[src/rtl/fb_write_ctrl_if.sv]
//------------------------------------------------------------------------------
// fb_write_ctrl_if
//   Bus bundle for the frame-buffer write sequencer: the processor
//   single-word write handshake plus the RAM write port it drives.
//
//   cpu_req    processor write request, held until cpu_ack
//   cpu_addr   processor write address (AW bits)
//   cpu_wdata  processor write data (DW bits)
//   cpu_ack    one-cycle pulse, processor write performed
//   addr_in    RAM write address
//   data_in    RAM write data
//   regwrite   RAM write enable
//
//   slave  : the sequencer (receives requests, drives the RAM port)
//   master : the processor bridge / RAM side (issues requests, observes RAM port)
//------------------------------------------------------------------------------
`timescale 1ns/1ps
interface fb_write_ctrl_if #(
    parameter int AW = 15,
    parameter int DW = 8
);
    logic          cpu_req;
    logic [AW-1:0] cpu_addr;
    logic [DW-1:0] cpu_wdata;
    logic          cpu_ack;
    logic [AW-1:0] addr_in;
    logic [DW-1:0] data_in;
    logic          regwrite;

    modport slave (
        input  cpu_req, cpu_addr, cpu_wdata,
        output cpu_ack, addr_in, data_in, regwrite
    );

    modport master (
        output cpu_req, cpu_addr, cpu_wdata,
        input  cpu_ack, addr_in, data_in, regwrite
    );
endinterface

[src/rtl/fb_write_ctrl.sv]
//------------------------------------------------------------------------------
// fb_write_ctrl
//   Write-port sequencer for the dual-port camera frame buffer. Arbitrates
//   the single RAM write port between a non-stallable camera pixel stream
//   (highest priority), processor single-word writes (ready/ack handshake)
//   and a hardware frame-clear sweep. All outputs are registered; a write
//   accepted in one cycle appears on the RAM port in the next.
//
//   Ports:
//     clk, rst            clock, asynchronous active-high reset
//     cap_arm             pulse, arm single-shot capture (IDLE only)
//     cam_sof             pulse, camera start of frame
//     cam_valid/cam_data  pixel strobe and value
//     clr_start/clr_value start clear sweep, fill value (IDLE only)
//     busy                registered state != IDLE
//     frame_done          pulse with the write completing a frame
//     err_short           sticky, SOF arrived mid-frame; cleared by cap_arm
//     bus (slave)         processor handshake + RAM write port
//
//   Optional feature FB_MARKER_EN: when defined, each capture and each clear
//   sweep ends with one MARK cycle writing all-ones to address 2**AW-1; on a
//   capture, frame_done moves onto that marker write.
//------------------------------------------------------------------------------
`timescale 1ns/1ps
module fb_write_ctrl #(
    parameter int AW   = 15,
    parameter int DW   = 8,
    parameter int NPIX = 19200
) (
    input  logic          clk,
    input  logic          rst,
    input  logic          cap_arm,
    input  logic          cam_sof,
    input  logic          cam_valid,
    input  logic [DW-1:0] cam_data,
    input  logic          clr_start,
    input  logic [DW-1:0] clr_value,
    output logic          busy,
    output logic          frame_done,
    output logic          err_short,
    fb_write_ctrl_if.slave bus
);
    localparam logic [2:0] S_IDLE    = 3'd0;
    localparam logic [2:0] S_ARMED   = 3'd1;
    localparam logic [2:0] S_CAPTURE = 3'd2;
    localparam logic [2:0] S_CLEAR   = 3'd3;
`ifdef FB_MARKER_EN
    localparam logic [2:0] S_MARK    = 3'd4;
`endif
    localparam logic [AW-1:0] LAST_PIX = AW'(NPIX - 1);

    logic [2:0]    state_q, state_d;
    logic [AW-1:0] ptr_q, ptr_d;
    logic [DW-1:0] clr_val_q, clr_val_d;
    logic          err_q, err_d;
    logic          busy_q, busy_d;
    logic          fd_q, fd_d;
    logic          ack_q, ack_d;
    logic          wr_q, wr_d;
    logic [AW-1:0] addr_q, addr_d;
    logic [DW-1:0] data_q, data_d;
`ifdef FB_MARKER_EN
    // Remembers whether the pending MARK cycle closes a capture (frame_done).
    logic          mark_fd_q, mark_fd_d;
`endif
    logic          cpu_ok;
    logic [AW-1:0] base;

    always_comb begin
        state_d   = state_q;
        ptr_d     = ptr_q;
        clr_val_d = clr_val_q;
        err_d     = err_q;
        // busy trails the state by one cycle so it falls after the last write
        busy_d    = (state_q != S_IDLE);
        fd_d      = 1'b0;
        ack_d     = 1'b0;
        wr_d      = 1'b0;
        addr_d    = '0;
        data_d    = '0;
        base      = ptr_q;
`ifdef FB_MARKER_EN
        mark_fd_d = mark_fd_q;
`endif
        // Processor gets the port only when no sequencer write can occur this
        // cycle; blocking on ack_q enforces the two-cycle minimum spacing.
        cpu_ok = bus.cpu_req && !ack_q &&
                 ((state_q == S_IDLE) || (state_q == S_ARMED) ||
                  ((state_q == S_CAPTURE) && !cam_valid));
        if (cpu_ok) begin
            wr_d   = 1'b1;
            ack_d  = 1'b1;
            addr_d = bus.cpu_addr;
            data_d = bus.cpu_wdata;
        end

        case (state_q)
            S_IDLE: begin
                if (clr_start) begin
                    state_d   = S_CLEAR;
                    clr_val_d = clr_value;
                    ptr_d     = '0;
                end else if (cap_arm) begin
                    state_d = S_ARMED;
                    err_d   = 1'b0;
                end
            end
            S_ARMED: begin
                if (cam_sof) begin
                    state_d = S_CAPTURE;
                    ptr_d   = '0;
                end
            end
            S_CAPTURE: begin
                // A restart mid-frame rewinds; a same-cycle pixel lands at 0.
                if (cam_sof && (ptr_q != '0)) begin
                    err_d = 1'b1;
                    base  = '0;
                end
                ptr_d = base;
                if (cam_valid) begin
                    wr_d   = 1'b1;
                    addr_d = base;
                    data_d = cam_data;
                    if (base == LAST_PIX) begin
                        ptr_d = '0;
`ifdef FB_MARKER_EN
                        state_d   = S_MARK;
                        mark_fd_d = 1'b1;
`else
                        state_d = S_IDLE;
                        fd_d    = 1'b1;
`endif
                    end else begin
                        ptr_d = base + AW'(1);
                    end
                end
            end
            S_CLEAR: begin
                wr_d   = 1'b1;
                addr_d = ptr_q;
                data_d = clr_val_q;
                if (ptr_q == LAST_PIX) begin
                    ptr_d = '0;
`ifdef FB_MARKER_EN
                    state_d   = S_MARK;
                    mark_fd_d = 1'b0;
`else
                    state_d = S_IDLE;
`endif
                end else begin
                    ptr_d = ptr_q + AW'(1);
                end
            end
`ifdef FB_MARKER_EN
            S_MARK: begin
                wr_d      = 1'b1;
                addr_d    = '1;
                data_d    = '1;
                fd_d      = mark_fd_q;
                mark_fd_d = 1'b0;
                state_d   = S_IDLE;
            end
`endif
            default: state_d = S_IDLE;
        endcase
    end

    always_ff @(posedge clk or posedge rst) begin
        if (rst) begin
            state_q   <= S_IDLE;
            ptr_q     <= '0;
            clr_val_q <= '0;
            err_q     <= 1'b0;
            busy_q    <= 1'b0;
            fd_q      <= 1'b0;
            ack_q     <= 1'b0;
            wr_q      <= 1'b0;
            addr_q    <= '0;
            data_q    <= '0;
`ifdef FB_MARKER_EN
            mark_fd_q <= 1'b0;
`endif
        end else begin
            state_q   <= state_d;
            ptr_q     <= ptr_d;
            clr_val_q <= clr_val_d;
            err_q     <= err_d;
            busy_q    <= busy_d;
            fd_q      <= fd_d;
            ack_q     <= ack_d;
            wr_q      <= wr_d;
            addr_q    <= addr_d;
            data_q    <= data_d;
`ifdef FB_MARKER_EN
            mark_fd_q <= mark_fd_d;
`endif
        end
    end

    assign busy         = busy_q;
    assign frame_done   = fd_q;
    assign err_short    = err_q;
    assign bus.cpu_ack  = ack_q;
    assign bus.regwrite = wr_q;
    assign bus.addr_in  = addr_q;
    assign bus.data_in  = data_q;
endmodule
[src/flat_wrapper.sv]
// flat-port wrapper written by rule: the top's interface ports become plain ports
module fb_write_ctrl_flat 
#(
    parameter int AW   = 15,
    parameter int DW   = 8,
    parameter int NPIX = 19200
)
  (clk, rst, cap_arm, cam_sof, cam_valid, cam_data, clr_start, clr_value, busy, frame_done, err_short, bus_cpu_req, bus_cpu_addr, bus_cpu_wdata, bus_cpu_ack, bus_addr_in, bus_data_in, bus_regwrite);
  fb_write_ctrl_if #(.AW(AW), .DW(DW)) bus_i ();
  input  logic clk;
  input  logic rst;
  input  logic cap_arm;
  input  logic cam_sof;
  input  logic cam_valid;
  input  logic [DW-1:0] cam_data;
  input  logic clr_start;
  input  logic [DW-1:0] clr_value;
  output logic busy;
  output logic frame_done;
  output logic err_short;
  input wire logic [$bits(bus_i.cpu_req)-1:0] bus_cpu_req;
  input wire logic [$bits(bus_i.cpu_addr)-1:0] bus_cpu_addr;
  input wire logic [$bits(bus_i.cpu_wdata)-1:0] bus_cpu_wdata;
  output wire logic [$bits(bus_i.cpu_ack)-1:0] bus_cpu_ack;
  output wire logic [$bits(bus_i.addr_in)-1:0] bus_addr_in;
  output wire logic [$bits(bus_i.data_in)-1:0] bus_data_in;
  output wire logic [$bits(bus_i.regwrite)-1:0] bus_regwrite;
  assign bus_i.cpu_req = bus_cpu_req;
  assign bus_i.cpu_addr = bus_cpu_addr;
  assign bus_i.cpu_wdata = bus_cpu_wdata;
  assign bus_cpu_ack = bus_i.cpu_ack;
  assign bus_addr_in = bus_i.addr_in;
  assign bus_data_in = bus_i.data_in;
  assign bus_regwrite = bus_i.regwrite;
  fb_write_ctrl #(.AW(AW), .DW(DW), .NPIX(NPIX)) u_core (.clk(clk), .rst(rst), .cap_arm(cap_arm), .cam_sof(cam_sof), .cam_valid(cam_valid), .cam_data(cam_data), .clr_start(clr_start), .clr_value(clr_value), .busy(busy), .frame_done(frame_done), .err_short(err_short), .bus(bus_i));
endmodule
[config.mk]
export PLATFORM = ihp-sg13g2
export DESIGN_NAME = fb_write_ctrl_flat
export DESIGN_NICKNAME = d
export VERILOG_FILES = /design/src/rtl/fb_write_ctrl_if.sv /design/src/rtl/fb_write_ctrl.sv /design/src/flat_wrapper.sv
export SDC_FILE = /design/constraint.sdc
export NUM_CORES = 1
export LEC_CHECK = 0
export BUFFER_PORTS_ARGS = -buffer_cell sg13g2_buf_2
export CORE_MARGIN = 20
export CORE_UTILIZATION = 40
export CTS_BUF_LIST = sg13g2_buf_2
export CTS_CLUSTER_DIAMETER = 40
export DETAILED_ROUTE_END_ITERATION = 10
export GPL_ROUTABILITY_DRIVEN = 0
export PLACE_DENSITY = 0.62
export SYNTH_ARGS = -nofsm -noshare
export SYNTH_HDL_FRONTEND = slang
export SYNTH_SLANG_ARGS = --single-unit
[constraint.sdc]
create_clock -name clk -period 4.15 [get_ports clk]
set_clock_uncertainty 0.1 [all_clocks]
set_input_delay 0.2075 -clock clk [delete_from_list [all_inputs] [get_ports clk]]
set_output_delay 0.2075 -clock clk [all_outputs]
set_load 0.01 [all_outputs]
==> results of run 1 <==
## worst register-to-register path, stage delays in order, from the launching register on
cell             delay, ps
sg13g2_dfrbpq_1        260
sg13g2_nor4_2          230
sg13g2_nand4_1         370
sg13g2_a21oi_2         190
sg13g2_buf_1           190
sg13g2_a21oi_1         100
sg13g2_a21oi_1          70
## worst paths after layout
kind	cells past startpoint	end	start
worst max-delay path	6	u_core.ptr_q[1]	u_core.ptr_q[10]
worst min-delay path	3	u_core.bus.addr_in[11]	bus_cpu_addr[11]
worst max register to register	6	u_core.ptr_q[1]	u_core.ptr_q[10]
worst min register to register	2	u_core.err_short	u_core.err_short
max in group asynchronous	5	u_core.ptr_q[3]	rst
min in group asynchronous	2	u_core.bus.addr_in[8]	rst
## cell usage in the layout, fill, tap and decap left out
cell                  netlist  layout
sg13g2_buf_2                0      82
sg13g2_dfrbpq_1            53      53
sg13g2_dlygate4sd3_1        0      30
sg13g2_inv_1               26      29
sg13g2_nand2_1             28      28
sg13g2_a22oi_1             26      26
sg13g2_buf_1               10      23
sg13g2_a21oi_1             16      16
sg13g2_nor2_1              13      13
sg13g2_o21ai_1             13      13
sg13g2_and2_1              12      12
sg13g2_nand4_1              9       9
sg13g2_nand3_1              9       9
sg13g2_mux2_1               9       9
sg13g2_nor3_1               7       7
sg13g2_a21o_1               7       7
sg13g2_and4_1               6       6
sg13g2_or2_1                5       5
sg13g2_a221oi_1             5       5
sg13g2_nand2b_1             5       5
sg13g2_and3_1               5       5
sg13g2_nor2b_1              4       4
sg13g2_nor4_1               3       3
sg13g2_nor4_2               2       2
sg13g2_a21oi_2              1       1
sg13g2_xor2_1               1       1
sg13g2_nand3b_1             1       1
## logic make-up after synthesis
| logic type | after synthesis |
|---|---|
| compound gates | 68 |
| xor+xnor | 1 |
| buf+inv | 40 |
| flops | 53 |
| mux | 9 |
| simple gates | 109 |
## cell usage after synthesis
library cell / number / area (µm²)
sg13g2_a21o_1: 7 / 88.9
sg13g2_inv_1: 26 / 142
sg13g2_and2_1: 12 / 109
sg13g2_nand4_1: 9 / 98.0
sg13g2_nand3b_1: 1 / 12.7
sg13g2_a22oi_1: 26 / 282
sg13g2_xor2_1: 1 / 14.5
sg13g2_a21oi_2: 1 / 14.5
sg13g2_nand2_1: 28 / 203
sg13g2_a21oi_1: 16 / 145
sg13g2_mux2_1: 9 / 163
sg13g2_nand3_1: 9 / 81.6
sg13g2_buf_4: 2 / 29.0
sg13g2_nor4_2: 2 / 43.5
sg13g2_buf_1: 10 / 72.6
sg13g2_nor4_1: 3 / 32.7
sg13g2_nand2b_1: 5 / 45.4
sg13g2_and4_1: 6 / 87.1
sg13g2_and3_1: 5 / 63.5
sg13g2_nor2b_1: 4 / 36.3
sg13g2_o21ai_1: 13 / 118
sg13g2_nor2_1: 13 / 94.3
sg13g2_or2_1: 5 / 45.4
sg13g2_nor3_1: 7 / 63.5
sg13g2_dfrbpq_1: 53 / 2600
sg13g2_a221oi_1: 5 / 72.6
sg13g2_buf_8: 2 / 47.2
## per-stage QoR
stage | instances | hold slack (ps) | cell area [µm²] | setup WS, ps
3_5_place_dp | 362 | 194 | 5480 | 2570
2_1_floorplan | 280 | 195 | 4800 | 2710
4_1_cts | 389 | 0.453 | 5830 | 2540
3_3_place_gp | 362 | 212 | 5480 | 2620
6_report | 404 | 27.0 | 6070 | 2530
5_1_grt | 404 | 0.390 | 6070 | 2390
## where the power goes
part           switching [mW]  total (mW)  internal (mW)
sequential             0.0301       0.800          0.770
clock                   0.102       0.148         0.0453
combinational           0.116       0.223          0.108
total                   0.248        1.17          0.922
## registers in the layout (all words and copies together) (netlist names)
name	count
u_core.bus.addr_in	15
u_core.ptr_q	15
u_core.bus.data_in	8
u_core.clr_val_q	8
u_core.state_q	2
u_core.bus.cpu_ack	1
u_core.bus.regwrite	1
u_core.busy	1
u_core.err_short	1
u_core.frame_done	1
## metal layers
metal	wire, µm	GRT usage, %	up-vias
Metal1	-	-	1281
Metal2	5430	15.8	1111
Metal3	4700	10.1	41
Metal4	186	0	2
Metal5	28	0	-
## layout make-up
class	instances	area [µm²]	share of cell area, %
inverter	26	142	2.33
clock inverter	3	16.3	0.269
timing repair buffer	126	1320	21.7
sequential	53	2600	42.8
clock buffer	9	81.6	1.34
multi-input combinational	187	1920	31.6
==> flow_results.org, run 1 <==
** Power
- Leakage power :: 374 nW
- Summing internal, switching and leakage power gives 1.17 mW.
- Peak supply drop :: approximately 0.0045 V
- Cell Pwr Density :: a little under 200 mW/mm²

** Setup path
- Among all stages on the critical path, the largest delay is contributed by sg13g2_nand4_1.
- Walking the worst path, the cells encountered are nor4_2, nand4_1, a21oi_2, buf_1, a21oi_1, a21oi_1.
- The worst setup path is of the reg -> reg kind.
- Along the worst path, the maximum fanout reaches 8.
- Counting stages on the worst path, the most repeated cell is sg13g2_a21oi_1.
- For this run, the slowest stage of the critical path takes between 300 and 400 ps.
- The number of buffers and inverters on the critical path is 1.
- For the worst setup path, the data required time is ~4200 ps.
- STA classifies the critical path endpoint as a flip-flop.
- Data arrives at the worst endpoint at about 1700 ps.
- The worst setup path is launched from a flip-flop.
- Worst setup slack for register-to-register paths :: around 2500 ps
- On the critical path the largest part of the delay comes from simple AND/OR/NAND/NOR gates.

** Floorplanning
- Floorplan die area :: ~0.022 mm²
- For this design the top-level I/O count stands at 74.
- The design received a total of 0 well taps at floorplan.
- Die Span Y :: 150 µm
- Die X :: about 150 µm
- Total core area :: 0.0115 mm²
- The floorplan has 28 rows.
- For this configuration, the core starts out at a cell density of between 40% and 50%.

** Cells and area
- The net count of the finished layout is around 450.
- End-of-flow core utilization :: about 53%
- Area growth from synthesis to layout :: 26.4%
- Fill cell instance count of the final layout :: ~670
- In the final layout, the share of cells above drive strength 1 is between 20% and 30%.
- Number of antenna cells inserted :: 0

** Yosys
- Summing the areas of all compound-gate instances in the mapped netlist gives between 10% and 20% of the synthesized area.
- The number of nets in the synthesized netlist is around 330.
- For this run, the number of Yosys warnings is 1.
- Combinational family with the most area after synthesis :: simple AND/OR/NAND/NOR gates
- Number of synthesized register bits :: 53
- Of the total synthesized cell area, the portion taken by XOR and XNOR cells is less than 1%.
- Simple-gate portion of the synthesized area :: 21.2%
- Sequential cells were found to cover a little over half of the synthesized design area.
- Total standard cell area after synthesis :: around 0.0048 mm²
- Per-instance average area after synthesis :: 17.2 µm²
- Mux share of post-synthesis cell area :: 3.40%
- After technology mapping, the gate count stands at 280.
- In this run, distinct cell masters in the synthesized netlist total 27.

** Clock network
- Buffers inserted during post-CTS setup optimization :: 0
- CTS placed an instance of sg13g2_buf_2 at the clock tree root.
- TritonCTS built the clock tree.
- Clock slew at the register clock pins of the worst setup and hold paths :: about 70 ps
- CTS Buf Count :: 9
- For the worst-skew pair, the clock arrives at the later sink with an insertion delay of approximately 270 ps.
- CTS Hold Buffers Added :: 15
- In this run, post-CTS repair resized a total of 0 instances.
- Maximum number of buffers from clock root to sink :: 2
- Clock tree synthesis found a total of 53 sinks.
- Number of levels the H-tree was split into :: 3

** Route
- The detail route stage leaves a number of antenna-violating nets equal to 0.
- Overall routed net length :: about 10000 µm
- Final routed wire length divided by cell count :: 25.6 µm
- Dividing the detail-routed via count by the number of cells gives 6.03.
- For this run, design rule violations remaining after detail routing come to 0.
- DRC marker count from the first detailed-route iteration :: between 70 and 80
- TritonRoute pass-1 iters :: 6
- Total via count after detailed routing :: about 2400

** Timing
- Static timing analysis puts the maximum clock frequency at slightly above 0.6 GHz.
- Headroom to the max-slew limit came out at around 83%.
- RSZ-0062 raised after global routing :: no
- Setup tns final :: 0 ps
- Max-fanout violation count :: 0
- The final number of hold-violating endpoints is 0.
- Setup violations remaining at the end of the flow were counted as 0.
- Dividing the final minimum period by the clock period gives between 30% and 40%.
- At the pin with the least slew margin, the transition time is between 400 and 500 ps.
- Final Slew Violations :: 0
- Clock period minus worst slack :: approximately 1600 ps

** Min path
- Worst min path class :: in -> reg

** Flow run
- Max cap viols :: 0

** Global routing
- For this run the aggregate overflow at the end of global routing stands at 0.
- The number of antenna violations at the first check in global routing came to 0.
- The number of global-route vias before repair is about 2400.
- Entering global routing, the biggest net connects 9 pins.
- Global-route wire length before repair :: roughly 16000 µm
- In the global route stage, overall resource usage came out at 6.33%.

** Placement
- HPWL after DPL :: just under 8000 µm
- In this run the tool buffered the top-level ports with 73 buffer cells.

** Run status
- Outcome :: completed
Note: power is estimated with default switching activity, not from simulation.
==> run 2: changes to the inputs <==
- PLACE_DENSITY: 0.62 -> 0.64
- clock period: 4.15 -> 1.3 ns (I/O delays scaled with it)
==> run 2 against run 1 <==
Net effect: the run now ends with setup timing unresolved; fmax increased by 24%; total power increased to 3.4 times the previous value; sequential share of layout area decreased by 4.5 points; first-iteration DRC count increased by 34%; utilization increased by 6.5 points; die area unchanged; count of clock-buffer cells in the layout increased by 3; final cell count increased by 15%; combinational power increased to 4.2 times the previous value; critical endpoint is now u_core.ptr_q[4]; largest power group unchanged; highest routed layer unchanged.
==> flow_results.org, run 2 (synthesis gave the netlist of run 1 again) <==
** Clock network
- The total clock buffers created by CTS is 9 (unchanged).
- Maximum number of buffers from clock root to sink :: 2 (unchanged)
- Number of clock sinks seen by CTS :: 53 (unchanged)
- The number of H-tree branching levels is 3 (unchanged).
- TritonCTS clock tree :: built (unchanged)
- Clock root buffer master :: sg13g2_buf_2 (unchanged)
- Clock slew at the register clock pins of the worst setup and hold paths :: 90 ps (was 70 ps)
- The worst-skew pair later-pin latency came to 270 ps (about the same).

** Power
- The power density over cell area was 588 mW/mm² (was 193 mW/mm²).
- The post-route total power came to 4.01 mW (was 1.17 mW).
- The maximum ir drop on the vdd rail came to 0.00577 V (was 0.00451 V).
- Leakage power :: 341 nW (was 374 nW)

** Route
- Total via count after detailed routing :: 2727 (was 2435)
- The violation count after the first detailed-routing iteration came to 102 (was 76).
- Overall routed net length :: 11600 µm (was 10400 µm)
- Final routed wire length divided by cell count :: 25.1 µm (was 25.6 µm)
- The residual DRC count came to 0 (unchanged).
- DRT antenna net count :: 0 (unchanged)
- Routed vias/inst :: 5.89 (was 6.03)
- TritonRoute pass-1 iters :: 5 (was 6)

** Floorplanning
- The tap cell instance count is 0 (unchanged).
- The effective utilization at floorplan came to 41.6% (unchanged).
- The number of core rows was 28 (unchanged).
- The die outline height came to 150 µm (unchanged).
- Floorplan die area :: 0.0224 mm² (unchanged)
- Total core area :: 0.0115 mm² (unchanged)
- The number of primary I/O pins came to 74 (unchanged).
- The die width was 150 µm (unchanged).

** Run status
- The final reports fail on setup timing.
- Outcome: complete, but fails checks (was completed).

** Setup path
- Data required, critical path :: 1320 ps (was 4200 ps)
- The arrival time of the worst setup path came to 1320 ps (was 1670 ps).
- Maximum net fanout on the critical path :: 5 (was 8)
- Critical Setup Path Class :: reg -> reg (unchanged)
- The category of the worst setup path capture point is a flip-flop (unchanged).
- CP startpoint kind :: flip-flop (unchanged)

** Global routing
- The wire length of the first global-routing pass came to 17400 µm (was 15700 µm).
- Largest net degree at the start of global routing :: 9 (unchanged)
- The Metal4 global-route usage is 0% (unchanged).
- Via count of the first global-routing pass :: 2719 (was 2436)
- Metal2 Usage GRT :: 18.0% (was 15.8%)
- The global-route track usage on Metal3 was 10.7% (was 10.1%).
- GR Overflow Total :: 0 (unchanged)
- The overall fraction of global-route tracks in use came to 6.97% (was 6.33%).
- The number of antenna violations at the first check in global routing is 0 (unchanged).
- Most crowded layer after global routing :: Metal2 (unchanged)

** Cells and area
- The number of nets at the end of the flow is 505 (was 449).
- Ratio of cells with drive above 1 in the final layout :: 28.3% (was 21.0%)
- The synthesis-to-finish area growth was 42.1% (was 26.4%).
- Number of cells in the finished layout apart from fillers :: 463 (was 404)
- Most frequent standard cell in the layout excluding fill and tap cells :: sg13g2_buf_2 (unchanged)
- The number of antenna cells inserted is 0 (unchanged).
- Most frequent cells in the layout :: sg13g2_buf_2, sg13g2_buf_1, sg13g2_dfrbpq_1 (was sg13g2_buf_2, sg13g2_dfrbpq_1, sg13g2_dlygate4sd3_1)

** Placement
- The pre-CTS setup slack came to -105 ps (was 2570 ps).
- The post-detailed-placement half-perimeter wirelength was 8540 µm (was 7880 µm).
- Port Buffer Count :: 73 (unchanged)
- The total instance count after detailed placement is 396 (was 362).

** Timing
- The post-route worst setup slack was -3.65 ps (was 2530 ps).
- Endpoints failing hold :: 0 (unchanged)
- The count of pins over their slew limit came to 0 (unchanged).
- Clock period minus worst slack :: 1300 ps (was 1620 ps)
- The count of final setup violators was 1 (was 0).
- RSZ-0062 raised after global routing: yes (was no).
- Timing-limited maximum frequency :: 0.767 GHz (was 0.616 GHz)
- The number of max-fanout violations in the final report came to 0 (unchanged).
- The slew at the pin with the worst max-slew slack is 222 ps (was 426 ps).
- Max-slew headroom at the worst pin :: 91.2% (was 83.0%)
- The part of the cycle the worst path needs came to 100% (was 39.1%).

** Flow run
- The count of max-cap constraint violations is 0 (unchanged).

** Min path
- Worst min path class :: in -> reg (unchanged)
[run 2: changes by cell type in the layout (fill, tap and decap cells not counted), moves of 5 or more]
cell / before / now
sg13g2_buf_2: 82 / 93
sg13g2_a21oi_2: 1 / 6
sg13g2_dfrbpq_1: 53 / 44
sg13g2_dfrbpq_2: 0 / 9
sg13g2_buf_4: 0 / 6
sg13g2_buf_1: 23 / 49
sg13g2_a21oi_1: 16 / 11
sg13g2_dlygate4sd3_1: 30 / 43
[run 2: per-stage QoR]
step | TNS, ps | hold WS, ps | utilization [%] | instance area, µm²
after floorplan | -99.5 | 58.5 | - | 4820
after CTS | 0 | 16.3 | 57.7 | 6660
after global routing | -1220 | 13.8 | 59.2 | 6830
after detailed placement | -221 | 126 | 50.4 | 5810
after global placement | -235 | 125 | 50.4 | 5810
final | -3.65 | 27.5 | 59.2 | 6830
[run 2: final cells by class]
type                            count  area (µm²)
Sequential cell                    53        2610
Fill cell                         619        4710
Timing Repair Buffer              182        1950
Inverter                           26         143
Multi-Input combinational cell    187        1990
Clock inverter                      3        16.3
Clock buffer                       12         109
[run 2: per-layer routing]
layer / part of all wire (%) / wire [µm] / up-vias
Metal1: - / - / 1396
Metal2: 53 / 6170 / 1259
Metal3: 43 / 5030 / 70
Metal5: 0.16 / 19 / -
Metal4: 3.4 / 389 / 2
[run 2: path summary, 6_finish.rpt]
kind                                  start                endpoint  slack (ps)  depth (start not counted)
min                                 cam_sof        u_core.err_short          30                          4
max                         u_core.ptr_q[2]         u_core.ptr_q[4]          -4                          5
max in group asynchronous               rst   u_core.bus.addr_in[0]         380                          5
max reg2reg                 u_core.ptr_q[2]         u_core.ptr_q[4]          -4                          5
min in group asynchronous               rst  u_core.bus.addr_in[13]         320                          3
min reg2reg                u_core.err_short        u_core.err_short         220                          2
[run 2: report_power, final]
part / internal [mW] / switching [mW]
combinational: 0.483 / 0.457
clock: 0.189 / 0.350
sequential: 2.46 / 0.0739
total: 3.13 / 0.881
[run 2: timing repair]
| item | CTS | global route |
|---|---|---|
| resized for setup | 5 | 22 |
| gates cloned | 0 | 0 |
| setup buffers | 1 | 8 |
| pin swaps | 2 | 9 |
| setup endpoints to repair | 7 | 37 |
| hold buffers | 43 | 0 |
| hold endpoints to repair | 36 | 0 |
[run 2: worst max-delay path: stages, from the launching register on]
cell	delay, ps
sg13g2_dfrbpq_1	220
sg13g2_nor4_2	180
sg13g2_nand4_1	170
sg13g2_buf_4	120
sg13g2_a21o_1	150
sg13g2_a221oi_1	210
